`src/rtl/lsu.sv`:
```
// Load/store unit: accepts one RV32I load or store at a time, checks width and
// alignment, drives a byte-masked data-memory request and returns extended load data.
module lsu #(
  parameter int unsigned MAX_WAIT_CYCLES = 15
) (
  input  logic        clk,
  input  logic        reset,
  input  logic        ip_req,
  input  logic        ip_is_store,
  input  logic [2:0]  ip_funct3,
  input  logic [31:0] ip_addr,
  input  logic [31:0] ip_store_data,
  output logic        op_busy,
  output logic        op_done,
  output logic [31:0] op_load_data,
  output logic        op_error,
  output logic        op_timeout,
  output logic [31:0] op_data_addr,
  output logic        op_data_wr,
  output logic [3:0]  op_data_mask,
  output logic [31:0] op_data_to_dmem,
  output logic        op_data_rd,
  input  logic        ip_data_valid,
  input  logic [31:0] ip_data_from_dmem
);

  localparam int unsigned WaitW = $clog2(MAX_WAIT_CYCLES + 1);

  typedef enum logic [1:0] {StIdle, StAccess, StDone} state_e;

  state_e            state_q, state_d;
  logic              is_store_q;
  logic [2:0]        funct3_q;
  logic [1:0]        offset_q;
  logic [WaitW-1:0]  wait_q;
  logic              error_q, timeout_q;
  logic [31:0]       load_data_q, addr_q, wdata_q;
  logic [3:0]        mask_q;

  logic              accept, fault, wait_expired, load_wait;
  logic [3:0]        mask_new;
  logic [31:0]       wdata_new, load_ext, byte_sel;
  logic [15:0]       half_sel;

  assign accept       = (state_q == StIdle) && ip_req;
  assign wait_expired = (wait_q == WaitW'(MAX_WAIT_CYCLES));
  assign load_wait    = (state_q == StAccess) && !is_store_q;

  // Illegal width code or misaligned address for the incoming request
  always_comb begin
    fault = 1'b0;
    if (ip_is_store) begin
      if (ip_funct3 > 3'd2) fault = 1'b1;
    end else if (ip_funct3 inside {3'd3, 3'd6, 3'd7}) begin
      fault = 1'b1;
    end
    case (ip_funct3[1:0])
      2'b01:   if (ip_addr[0]) fault = 1'b1;
      2'b10:   if (ip_addr[1:0] != 2'b00) fault = 1'b1;
      default: ;
    endcase
  end

  // Byte enables and lane-replicated store data for the incoming request
  always_comb begin
    mask_new  = 4'b0000;
    wdata_new = ip_store_data;
    case (ip_funct3[1:0])
      2'b00: begin
        mask_new  = 4'b0001 << ip_addr[1:0];
        wdata_new = {4{ip_store_data[7:0]}};
      end
      2'b01: begin
        mask_new  = 4'b0011 << {ip_addr[1], 1'b0};
        wdata_new = {2{ip_store_data[15:0]}};
      end
      2'b10:   mask_new = 4'b1111;
      default: ;
    endcase
  end

  // Lane select and sign/zero extension of the returned word
  always_comb begin
    byte_sel = ip_data_from_dmem >> {offset_q, 3'b000};
    half_sel = offset_q[1] ? ip_data_from_dmem[31:16] : ip_data_from_dmem[15:0];
    case (funct3_q)
      3'd0:    load_ext = {{24{byte_sel[7]}}, byte_sel[7:0]};
      3'd1:    load_ext = {{16{half_sel[15]}}, half_sel};
      3'd4:    load_ext = {24'd0, byte_sel[7:0]};
      3'd5:    load_ext = {16'd0, half_sel};
      default: load_ext = ip_data_from_dmem;
    endcase
  end

  // State register
  always_ff @(posedge clk) begin
    if (reset) state_q <= StIdle;
    else       state_q <= state_d;
  end

  // Next-state logic
  always_comb begin
    state_d = state_q;
    case (state_q)
      StIdle:   if (ip_req) state_d = fault ? StDone : StAccess;
      StAccess: begin
        if (is_store_q || ip_data_valid || wait_expired) state_d = StDone;
      end
      StDone:   state_d = StIdle;
      default:  state_d = StIdle;
    endcase
  end

  // Outputs; memory strobes are gated by reset so an abort suppresses the access
  always_comb begin
    op_busy         = (state_q != StIdle);
    op_done         = (state_q == StDone);
    op_error        = op_done && error_q;
    op_timeout      = op_done && timeout_q;
    op_data_wr      = (state_q == StAccess) && is_store_q && !reset;
    op_data_rd      = (state_q == StAccess) && !is_store_q && !reset;
    op_data_addr    = addr_q;
    op_data_mask    = mask_q;
    op_data_to_dmem = wdata_q;
    op_load_data    = load_data_q;
  end

  // Request latch, wait counter and load result
  always_ff @(posedge clk) begin
    if (reset) begin
      is_store_q  <= 1'b0;
      funct3_q    <= 3'd0;
      offset_q    <= 2'd0;
      addr_q      <= 32'd0;
      mask_q      <= 4'd0;
      wdata_q     <= 32'd0;
      wait_q      <= '0;
      error_q     <= 1'b0;
      timeout_q   <= 1'b0;
      load_data_q <= 32'd0;
    end else if (accept) begin
      is_store_q <= ip_is_store;
      funct3_q   <= ip_funct3;
      offset_q   <= ip_addr[1:0];
      addr_q     <= {ip_addr[31:2], 2'b00};
      mask_q     <= mask_new;
      wdata_q    <= wdata_new;
      wait_q     <= '0;
      error_q    <= fault;
      timeout_q  <= 1'b0;
    end else if (load_wait) begin
      if (ip_data_valid)     load_data_q <= load_ext;
      else if (wait_expired) timeout_q   <= 1'b1;
      else                   wait_q      <= wait_q + WaitW'(1);
    end
  end

endmodule

```
`config.mk`:
```
export PLATFORM = ihp-sg13g2
export DESIGN_NAME = lsu
export DESIGN_NICKNAME = d
export VERILOG_FILES = /design/src/rtl/lsu.sv
export SDC_FILE = /design/constraint.sdc
export NUM_CORES = 1
export LEC_CHECK = 0
export BUFFER_PORTS_ARGS = -buffer_cell sg13g2_buf_4
export CAP_MARGIN = 20
export CORE_MARGIN = 25
export CORE_UTILIZATION = 57
export CTS_CLUSTER_DIAMETER = 80
export CTS_CLUSTER_SIZE = 4
export DETAILED_ROUTE_END_ITERATION = 6
export GPL_TIMING_DRIVEN = 0
export PLACE_DENSITY = 0.88
export SLEW_MARGIN = 30
export SYNTH_ARGS = -nofsm -noshare
export SYNTH_HDL_FRONTEND = slang
export SYNTH_SLANG_ARGS = --single-unit
```
`constraint.sdc`:
```
create_clock -name clk -period 2.4 [get_ports clk]
set_clock_uncertainty 0.1 [all_clocks]
set_input_delay 0.36 -clock clk [delete_from_list [all_inputs] [get_ports clk]]
set_output_delay 0.36 -clock clk [all_outputs]
set_load 0.02 [all_outputs]
```
Yosys cells after proc, flatten, opt, wreduce, memory -nomap -nowiden --
Index checks and enable logic that the tools add are counted.
Cells by class: add/subtract/negate cells 1, $lt $le $gt $ge 1, eq/ne operators 13, shift operators 3, mux-type cells 14, bitwise gates (word level) 3, reduce and logical (&&, ||, !) cells 22
Operators by type and width (number):
- $pmux 32 s4 | 1
- $pmux 32 s2 | 1
- $shr 32x5->8 | 1
- $mux 16 | 1
- $eq 3x3->1 const B | 4
- $pmux 4 s3 | 1
- $reduce_and 3->1 | 3
- $logic_and 1x1->1 | 7
- $mux 2 | 3
- $mux 1 | 5
- $add 4x1->4 const B | 1
- $eq 2x1->1 const B | 2
- $eq 2x2->1 const B | 2
- $eq 4x4->1 const B | 1
- $logic_not 2->1 | 2
- $ne 2x2->1 const B | 2
- $pmux 2 s2 | 1
- $reduce_bool 2->1 | 2
- $shl 1x2->4 const A | 1
- $shl 2x2->4 const A | 1
- $eq 3x1->1 const B | 1
- $eq 3x2->1 const B | 1
- $gt 3x2->1 const B | 1
- $logic_not 3->1 | 1
- 7 further kinds | 11
Word-level totals: bits in registers 112, input bits 104, output and inout port bits 106, logic and storage cells 68

Depth between registers and ports, before layout --
Gate-level depths: netlist (run 1).
depth in word-level cells 9, gate-level depth with buffers 8, depth with buffers taken out 5

Worst setup path before layout (run 1) --
OpenSTA, ideal clock, no wires.
path kind input port to output port, start point in reset, end point out op_data_rd, arrival time 786 ps, data required time 1940 ps, path slack 1154 ps, cell stages on the path 4, path buffers 2, path through buf_2 inv_1 buf_2 and3_1
Between the ends: word-level cells in the longest chain between the ends 2
RTL lines:
- start, declared | line 7 | input logic reset,
- $logic_not 1->1 | line 121 | op_data_rd = (state_q == StAccess) && !is_store_q && !reset;
- $logic_and 1x1->1 | line 121
- end, declared | line 22 | output logic op_data_rd,
No other way between the ends.

Worst setup path in the final report (run 1) --
start point reg state_q[1], end point out op_data_rd
Between the ends: word-level cells in the longest chain between the ends 3
RTL lines:
- start, declared | line 31 | state_e state_q, state_d;
- start signal, assigned | line 97 | if (reset) state_q <= StIdle;
- start signal, assigned | line 98 | else state_q <= state_d;
- $eq 2x1->1 | line 121
- $logic_and 1x1->1 (2 in a row) | line 121
No other way between the ends.

==> summary.md, run 1 <==
| Metric | Value |
|---|---|
| TNS Setup | 0 ns |
| CP startpoint kind | register |
| Post-Syn Instances | roughly 700 |
| Hpwl dp | between 20000 and 30000 um |
| Initial antenna violation count | 0 |
| Pre-Repair DR Iteration Count | 4 |
| Post-Syn Area | 0.0112 mm^2 |
| Routed Antenna Nets | 0 |
| Final hold slack | approximately 0.14 ns |
| CTS Buf Count | 17 |
| Hold Path Depth | 3 |
| Insertion delay to the later sink of the worst-skew pair | between 0.2 and 0.3 ns |
| CTS root buffer | buf_8 |
| R2r endpoint | op_data_to_dmem[30] |
| Setup Buffers After CTS | 0 |
| Actual slew at the worst max-slew pin | roughly 0.27 ns |
| Fill cells | between 700 and 800 |
| Post-synthesis cell type count | 31 |
| Worst Setup Path Type | reg2out |
| DRT Wirelength | between 30000 and 40000 um |
| Reg-to-reg critical path startpoint | state_q[0] |
| Die area | approximately 0.036 mm^2 |
| Area of the core | 0.0189 mm^2 |
| Fmax | 0.558 GHz |
| Placed inst area | ~0.015 mm^2 |
| Clock slew at reported path FFs | 0.03 ns |
| GR Overflow Total | 0 |
| R2r setup slk | around 0.8 ns |
| Arr. time, crit path | about 1.3 ns |
| Vias | about 6.3k |
| Final estimated routing congestion in global placement | ~0.60 |
| Antenna cells | 0 |
| Largest net degree at the start of global routing | 17 |
| Reg2reg path depth | 10 |
| # Max-Cap Violations | 0 |
| HP Class | in2reg |
| WL/cell | around 30 um |
| CTS-repair resized insts | 0 |
| Clock Path Buffers | 2 |
| Via/cell ratio | 5.84 |
| Vias in the first global route | between 6k and 7k |
| Min-delay src | ip_addr[5] |
| Synthesis-to-finish area growth | 43.7% |
| H-tree depth | 4 |
| Port bufs | just over 200 |
| First-pass GRT wire length | around 47000 um |
| Final period util | 0.747 |
| Critical Path End Type | output pin |
| Hold buffer count at cts | 0 |
| Peak supply drop | roughly 0.0077 V |
| # IOs | between 200 and 250 |
| WP data required | about 1.9 ns |
| Final Core Density | 0.848 |
| Tap Count | 0 |
| PwrDens | 310 mW/mm^2 |
| Ys Warns | 1 |
| Iter 0 DRT Violations | 398 |
| Final hold viol count | 0 |
| Status | complete, but fails checks |
| DRC Markers | 0 |
| RSZ-0062 raised after global routing | false |
| Post-synth top flop | dfrbpq_1 |
| Crit-path max FO | 8 |
| Max-fanout violation count | 1 |
| WHS Endpoint | op_data_addr[5] |
| Synthesized area per cell | 16.0 um^2 |
| Nets | about 1.2k |
| Setup violations, final | 0 |
| Violated checks | max-fanout violations |
| Rel. slew slack | 0.892 |
| Initial Utilization | 0.591 |
| Synth Register Bits | ~110 |
| Register area share after synthesis | 0.491 |
| Fin crit period | about 1.8 ns |
| Layout cell share with drive strength beyond 1 | 0.257 |
| Finished layout cell area | about 0.016 mm^2 |
| Clock sink count | 112 |
| GRT Total Usage | 0.116 |
| Die W | ~190 um |
| CTS tree | built |
| LEAKAGE | roughly 310 nW |
| Max-slew violation count | 0 |
| Rows | 36 |
| Die Y | 190 um |
## flip-flops by register name (all words and copies together), names as in the netlist
name	count
op_data_to_dmem	32
funct3_q	3
state_q	2
offset_q	2
timeout_q	1
is_store_q	1
error_q	1
op_load_data	32
op_data_mask	4
wait_q	4
op_data_addr	30
## cells by family (layout without fill, tap and decap cells)
logic type | count (synthesis) | count (layout) | share of synthesized area
buffers and inverters | 92 | 363 | 0.0751
DFF | 112 | 112 | 0.491
and+or+nand+nor | 296 | 296 | 0.230
other | 2 | 114 | 0.00130
AOI/OAI and AO/OA | 164 | 164 | 0.146
muxes | 35 | 35 | 0.0568
## placed cells by master, fill, tap and decap left out, drive strengths merged
| cell | count |
|---|---|
| buf | 337 |
| dfrbpq | 112 |
| tiehi | 112 |
| nand2 | 112 |
| a21oi | 89 |
| nor2 | 52 |
| nor3 | 38 |
| mux2 | 35 |
| o21ai | 30 |
| a22oi | 27 |
| inv | 26 |
| and2 | 21 |
| nor4 | 17 |
| or3 | 16 |
| a221oi | 14 |
| nand2b | 12 |
| nor2b | 11 |
| and4 | 9 |
| and3 | 4 |
| a21o | 4 |
| or2 | 2 |
| nand3 | 2 |
| tielo | 2 |
## where the power goes
group	internal [mW]	switching, mW
clock	0.997	0.524
combinational	0.342	0.407
sequential	2.66	0.0421
total	4.00	0.973
## worst max path at each step
| stage | end | start | slack, ns |
|---|---|---|---|
| 5_1_grt | op_data_rd | state_q[1] | 0.54 |
| 2_1_floorplan | op_data_rd | reset | 1.15 |
| 6_report | op_data_rd | state_q[1] | 0.61 |
| 4_1_cts | op_data_rd | state_q[1] | 0.62 |
| 3_3_place_gp | op_data_rd | reset | 0.98 |
| 3_5_place_dp | op_data_addr[7] | ip_req | 0.79 |
## per-layer routing
metal | GRT usage | vias up | wire length [um]
Metal1 | - | 3172 | -
Metal4 | 0.00455 | 2 | 1500
Metal2 | 0.292 | 2929 | 16300
Metal5 | 0 | - | 15
Metal3 | 0.181 | 223 | 14100
## worst max-delay path, cell delays in order (launching register included)
cell      delay (ns)
dfrbpq_1        0.22
nor2_2          0.15
buf_1           0.15
buf_1           0.22
and3_1          0.19
buf_4           0.11
## synth_stat cells (17+ instances only)
cell / n / area, um^2
dfrbpq_1: 112 / 5490
and2_1: 21 / 191
a22oi_1: 27 / 293
inv_1: 25 / 136
nor3_1: 37 / 336
o21ai_1: 30 / 272
mux2_1: 35 / 635
nand2_1: 109 / 791
a21oi_1: 88 / 798
nor4_1: 17 / 185
buf_1: 19 / 138
nor2_1: 47 / 341
buf_2: 31 / 281
## cell type report
class | count | area [um^2] | area share
multi-input cells | 495 | 4840 | 0.301
inverters | 26 | 143 | 0.00892
repair buffers | 254 | 3320 | 0.207
clock buffers | 17 | 749 | 0.0466
flip-flops and latches | 112 | 5490 | 0.341
tie cells | 114 | 827 | 0.0515
plain buffers | 66 | 697 | 0.0434
## metrics by stage
stage	setup slack, ns	power [mW]	cells
after floorplan	1.15	3.09	813
after global placement	0.976	3.41	1017
after detailed placement	0.789	3.46	1067
after CTS	0.617	4.98	1084
after global routing	0.535	5.11	1084
final	0.606	4.98	1084
No activity file was read; power rests on OpenSTA's default activity.
==> run 2: changes to the inputs <==
--- a/config.mk
+++ b/config.mk
@@ -8,12 +8,12 @@
 export BUFFER_PORTS_ARGS = -buffer_cell sg13g2_buf_4
 export CAP_MARGIN = 20
 export CORE_MARGIN = 25
-export CORE_UTILIZATION = 57
+export CORE_UTILIZATION = 53
 export CTS_CLUSTER_DIAMETER = 80
 export CTS_CLUSTER_SIZE = 4
 export DETAILED_ROUTE_END_ITERATION = 6
 export GPL_TIMING_DRIVEN = 0
-export PLACE_DENSITY = 0.88
+export PLACE_DENSITY = 0.83
 export SLEW_MARGIN = 30
 export SYNTH_ARGS = -nofsm -noshare
 export SYNTH_HDL_FRONTEND = slang
==> constraint.sdc (replaced) <==
create_clock -name clk -period 1.8 [get_ports clk]
set_clock_uncertainty 0.1 [all_clocks]
set_input_delay 0.27 -clock clk [delete_from_list [all_inputs] [get_ports clk]]
set_output_delay 0.27 -clock clk [all_outputs]
set_load 0.02 [all_outputs]
==> summary.md, run 2 (same netlist as run 1, synthesis figures left out) <==
| Metric | Value |
|---|---|
| Status | complete, but fails checks |
| Violated checks | max-fanout violations |
| Max-fanout violation count | 1 (unchanged) |
| Max-slew violation count | 0 (unchanged) |
| Commonest cells after routing, fill and taps aside | buf_4 (215), dfrbpq_1 (112), tiehi (112) |
| LEAKAGE | 416 nW (+32%) |
| Via/cell ratio | 5.71 (-2.1%) |
| Critical Path End Type | output pin |
| Tap Count | 0 (unchanged) |
| Largest net degree at the start of global routing | 17 (unchanged) |
| Clock sink count | 112 (unchanged) |
| Hold buffer count at cts | 0 (unchanged) |
| Actual slew at the worst max-slew pin | 0.272 ns (+0.000869 ns) |
| H-tree depth | 4 (unchanged) |
| Hpwl dp | 25900 um (-2.1%) |
| Die Y | 195 um (+2.7%) |
| Final estimated routing congestion in global placement | 0.575 (-4.8%) |
| Die W | 195 um (+2.7%) |
| Routed Antenna Nets | 0 (unchanged) |
| Reg2reg path depth | 8 (-2) |
| Placed inst area | 0.0153 mm^2 (unchanged) |
| Fmax | ~0.60 GHz |
| Insertion delay to the later sink of the worst-skew pair | 0.30 ns (about the same) |
| GR Overflow Total | 0 (unchanged) |
| # Max-Cap Violations | 0 (unchanged) |
| Layout cell share with drive strength beyond 1 | 0.257 (unchanged) |
| Initial antenna violation count | 0 (unchanged) |
| Pre-Repair DR Iteration Count | 5 (+1) |
| Finished layout cell area | 0.0161 mm^2 (unchanged) |
| Vias in the first global route | 6473 (+0.90%) |
| Clock Path Buffers | 2 (unchanged) |
| Iter 0 DRT Violations | 455 (+14%) |
| Hold Path Depth | 3 (unchanged) |
| RSZ-0062 raised after global routing | false |
| Crit-path max FO | 8 (unchanged) |
| Die area | 0.0381 mm^2 (+5.5%) |
| TNS Setup | 0 ns (unchanged) |
| Rel. slew slack | 0.892 (about the same) |
| Rows | 38 (+5.6%) |
| Synthesis-to-finish area growth | 43.7% (unchanged) |
| Setup Buffers After CTS | 0 (unchanged) |
| Initial Utilization | 0.539 (-0.0515) |
| Commonest non-fill, non-tap cell in the layout | buf_4 |
| DRT Wirelength | 31000 um (-2.9%) |
| Setup violations, final | 0 (unchanged) |
| Vias | 6195 (-2.1%) |
| Final hold viol count | 0 (unchanged) |
| Port bufs | 204 (unchanged) |
| Final period util | 0.934 |
| Worst Setup Path Type | reg2out |
| PwrDens | 412 mW/mm^2 (+33%) |
| HP Class | in2reg |
| CTS root buffer | buf_8 |
| WL/cell | 28.6 um (-2.9%) |
| Clock slew at reported path FFs | 0.03 ns (about the same) |
| CP startpoint kind | register |
| DRC Markers | 0 (unchanged) |
| Area of the core | 0.0208 mm^2 (+9.6%) |
| # IOs | 210 (unchanged) |
| Nets | 1190 (unchanged) |
| CTS-repair resized insts | 0 (unchanged) |
| CTS tree | built |
| Antenna cells | 0 (unchanged) |
| WP data required | 1.43 ns (-0.51 ns) |
| Arr. time, crit path | 1.31 ns (-0.02 ns) |
| CTS Buf Count | 17 (unchanged) |
| Final hold slack | 0.0392 ns (-0.0974 ns) |
| GRT Total Usage | 0.108 (-0.00781) |
| First-pass GRT wire length | 46800 um (-0.93%) |
| Peak supply drop | 0.00817 V (+6.3%) |
| Fin crit period | about 1.7 ns |
[run 2: cell counts in the layout (fill, tap and decap cells not counted)]
No cell type changed its count.
[run 2: critical path: stages (launching register included)]
cell and delay, ns:
dfrbpq_1 0.22, nor2_2 0.15, buf_1 0.16, buf_1 0.21
and3_1 0.17, buf_4 0.10
[run 2: metal layers]
metal | GRT usage | routed length (um) | vias to the layer above
Metal5 | 0 | 15 | -
Metal4 | 0.000343 | 1110 | 2
Metal3 | 0.176 | 14200 | 195
Metal2 | 0.266 | 15700 | 2830
Metal1 | - | - | 3168
[run 2: per-stage QoR]
step	setup slack [ns]	instances	total power [mW]	util
after floorplan	0.721	813	4.12	-
after global placement	0.549	1017	4.56	0.721
after detailed placement	0.365	1067	4.61	0.738
after CTS	0.114	1084	6.64	0.774
after global routing	0.0409	1084	6.82	0.774
final	0.119	1084	6.62	0.774
[run 2: power breakdown]
group / switching (mW) / total, mW / internal [mW]
Combinational: 0.532 / 0.988 / 0.456
Clock: 0.696 / 2.03 / 1.33
Sequential: 0.0534 / 3.61 / 3.55
[run 2: area by class of cell]
cell class	count	area, um^2
Buffer	66	697
Clock buffer	17	749
Fill cell	941	4680
Inverter	26	143
Multi-Input combinational cell	495	4840
Sequential cell	112	5490
Tie cell	114	827
Timing Repair Buffer	254	3320
[run 2: final timing paths]
check                   from                to  slack, ns
setup / recovery  state_q[1]        op_data_rd       0.12
hold / removal    ip_addr[2]   op_data_addr[2]       0.04
setup reg to reg  state_q[1]  op_load_data[22]       0.31
hold reg to reg    timeout_q         timeout_q       0.18
==> run 3: changes to the inputs <==
--- a/config.mk
+++ b/config.mk
@@ -14,6 +14,7 @@
 export DETAILED_ROUTE_END_ITERATION = 6
 export GPL_TIMING_DRIVEN = 0
 export PLACE_DENSITY = 0.83
+export RECOVER_POWER = 50
 export SLEW_MARGIN = 30
 export SYNTH_ARGS = -nofsm -noshare
 export SYNTH_HDL_FRONTEND = slang
==> summary.md, run 3 (same netlist as run 1, synthesis figures left out) <==
| Metric | Value |
|---|---|
| Hpwl dp | 25900 um (unchanged) |
| Pre-Repair DR Iteration Count | 5 (unchanged) |
| # IOs | 210 (unchanged) |
| Max-fanout violation count | 1 (unchanged) |
| Final period util | 0.927 (-0.00625) |
| Comb pwr share | 0.138 (-0.011) |
| R2r setup slk | 0.25 ns (-0.06 ns) |
| Pint | 5.25 mW (-1.6%) |
| # Max-Cap Violations | 0 (unchanged) |
| Share of power burned in registers | 0.552 (+0.007) |
| Sw power | 1.27 mW (-0.94%) |
| Die Y | 195 um (unchanged) |
| Fmax | 0.599 GHz (+0.67%) |
| Max stage delay on crit path | 0.22 ns (about the same) |
| Actual slew at the worst max-slew pin | 0.318 ns (+0.0460 ns) |
| Tap Count | 0 (unchanged) |
| WP data required | 1.43 ns (about the same) |
| Iter 0 DRT Violations | 449 (-1.3%) |
| Worst path slowest cell | buf_1 |
| TNS Setup | 0 ns (unchanged) |
| Insertion delay to the later sink of the worst-skew pair | 0.30 ns (about the same) |
| Inst Count DP | 1067 (unchanged) |
| Peak supply drop | 0.00872 V (+6.8%) |
| Largest net degree at the start of global routing | 17 (unchanged) |
| Rows | 38 (unchanged) |
| Place WS | 0.365 ns (unchanged) |
| Vias | 6178 (-0.27%) |
| Commonest cells after routing, fill and taps aside | buf_1 (172), buf_4 (116), dfrbpq_1 (112), tiehi (112), nand2_1 (109) |
| CTS Buf Count | 17 (unchanged) |
| Vias in the first global route | 6473 (unchanged) |
| Final Core Density | 0.738 (-0.0361) |
| Fin crit period | 1.67 ns (-0.0112 ns) |
| Status | complete, but fails checks |
| DRC Markers | 0 (unchanged) |
| Via/cell ratio | 5.70 (-0.27%) |
| Crit-path most repeated cell | buf_1 |
| Clock sink count | 112 (unchanged) |
| Final Non-Filler Cells | 1084 (unchanged) |
| Net Sw Frac | 0.195 (+0.00104) |
| RSZ-0062 raised after global routing | false |
| CTS tree | built |
| LEAKAGE | 436 nW (+4.8%) |
| Crit path cell chain | nor2_2 > buf_1 > buf_1 > and3_1 > buf_4 |
| Worst Setup Path Type | reg2out |
| Setup violations, final | 0 (unchanged) |
| PwrDens | 426 mW/mm^2 (+3.3%) |
| Commonest non-fill, non-tap cell in the layout | buf_1 |
| Clock Path Buffers | 2 (unchanged) |
| Final hold viol count | 0 (unchanged) |
| Setup Buffers After CTS | 0 (unchanged) |
| Final setup margin | 0.131 ns (+0.0113 ns) |
| WL/cell | 28.6 um (+0.14%) |
| Initial Utilization | 0.539 (unchanged) |
| Arr. time, crit path | 1.30 ns (about the same) |
| Final estimated routing congestion in global placement | 0.575 (unchanged) |
| GR Overflow Total | 0 (unchanged) |
| Initial antenna violation count | 0 (unchanged) |
| Layout cell share with drive strength beyond 1 | 0.159 (-0.0987) |
| Violated checks | max-fanout violations |
| CTS-repair resized insts | 0 (unchanged) |
| First-pass GRT wire length | 46800 um (unchanged) |
| Routed Antenna Nets | 0 (unchanged) |
| Max-slew violation count | 0 (unchanged) |
| DRT Wirelength | 31000 um (+0.14%) |
| H-tree depth | 4 (unchanged) |
| GRT Total Usage | 0.108 (unchanged) |
| Delay-heaviest family, CP | buffers and inverters |
| Die W | 195 um (unchanged) |
| Crit-path max FO | 8 (unchanged) |
| Synthesis-to-finish area growth | 37.0% |
| Antenna cells | 0 (unchanged) |
| Port bufs | 204 (unchanged) |
| CTS root buffer | buf_8 |
| HP Class | in2reg |
| Area of the core | 0.0208 mm^2 (unchanged) |
| Number of buffers and inverters on the critical path | 3 (unchanged) |
| Part of the power in the clock network | 0.310 (+0.004) |
| Clock slew at reported path FFs | 0.03 ns (about the same) |
| Rel. slew slack | 0.873 (-0.0183) |
| Die area | 0.0381 mm^2 (unchanged) |
| Critical Path End Type | output pin |
| CP startpoint kind | register |
| Hold buffer count at cts | 0 (unchanged) |
| Nets | 1190 (unchanged) |
==> run 3: cell count changes in the layout (fill, tap and decap cells not counted) <==
cell / before / now
buf_4: 215 / 116
nor3_1: 37 / 38
nor2_1: 47 / 49
nor3_2: 1 / 0
buf_1: 69 / 172
buf_2: 31 / 27
nor2_2: 5 / 3
buf_8: 6 / 5
dlygate4sd2_1: 0 / 1
==> run 3: power by group through the flow <==
stage	Sequential [mW]	Combinational (mW)	Clock (mW)
global placement	3.63	0.926	0
global route	3.61	0.987	2.13
floorplan	3.70	0.429	0
CTS	3.61	0.983	2.05
detailed placement	3.64	0.976	0
finish	3.60	0.902	2.02
==> run 3: through the flow <==
stage | instance area (um^2) | hold slack (ns) | total power, mW
2_1_floorplan | 12000 | 0.161 | 4.12
3_3_place_gp | 15000 | 0.171 | 4.56
3_5_place_dp | 15300 | 0.177 | 4.61
4_1_cts | 16100 | 0.0187 | 6.64
5_1_grt | 15300 | 0.0128 | 6.73
6_report | 15300 | 0.0395 | 6.52
==> run 3: area by class of cell <==
type	count	area (um^2)
Tie cell	114	827
Sequential cell	112	5490
Clock buffer	17	749
Inverter	26	143
Multi-Input combinational cell	495	4830
Timing Repair Buffer	254	2610
Buffer	66	673
Fill cell	1006	5430
==> run 3: path summary, 6_finish.rpt <==
kind,depth (start not counted),end,startpoint
hold reg to reg,2,timeout_q,timeout_q
hold / removal,3,op_data_addr[13],ip_addr[13]
setup / recovery,5,op_data_rd,state_q[1]
setup reg to reg,8,op_load_data[22],state_q[1]
==> run 3: layer usage <==
layer	share of wire	vias up	wire [um]	track usage
Metal1	-	3171	-	-
Metal2	0.50	2810	15500	0.266
Metal3	0.46	195	14200	0.176
Metal4	0.040	2	1240	0.000343
Metal5	0.00048	-	15	0
==> run 3: tightest hold or removal path, delay by kind of cell <==
family | cells | cell delay (ns)
and+or+nand+nor | 1 | 0.03
AOI/OAI and AO/OA | 1 | 0.05
buffers and inverters | 1 | 0.06
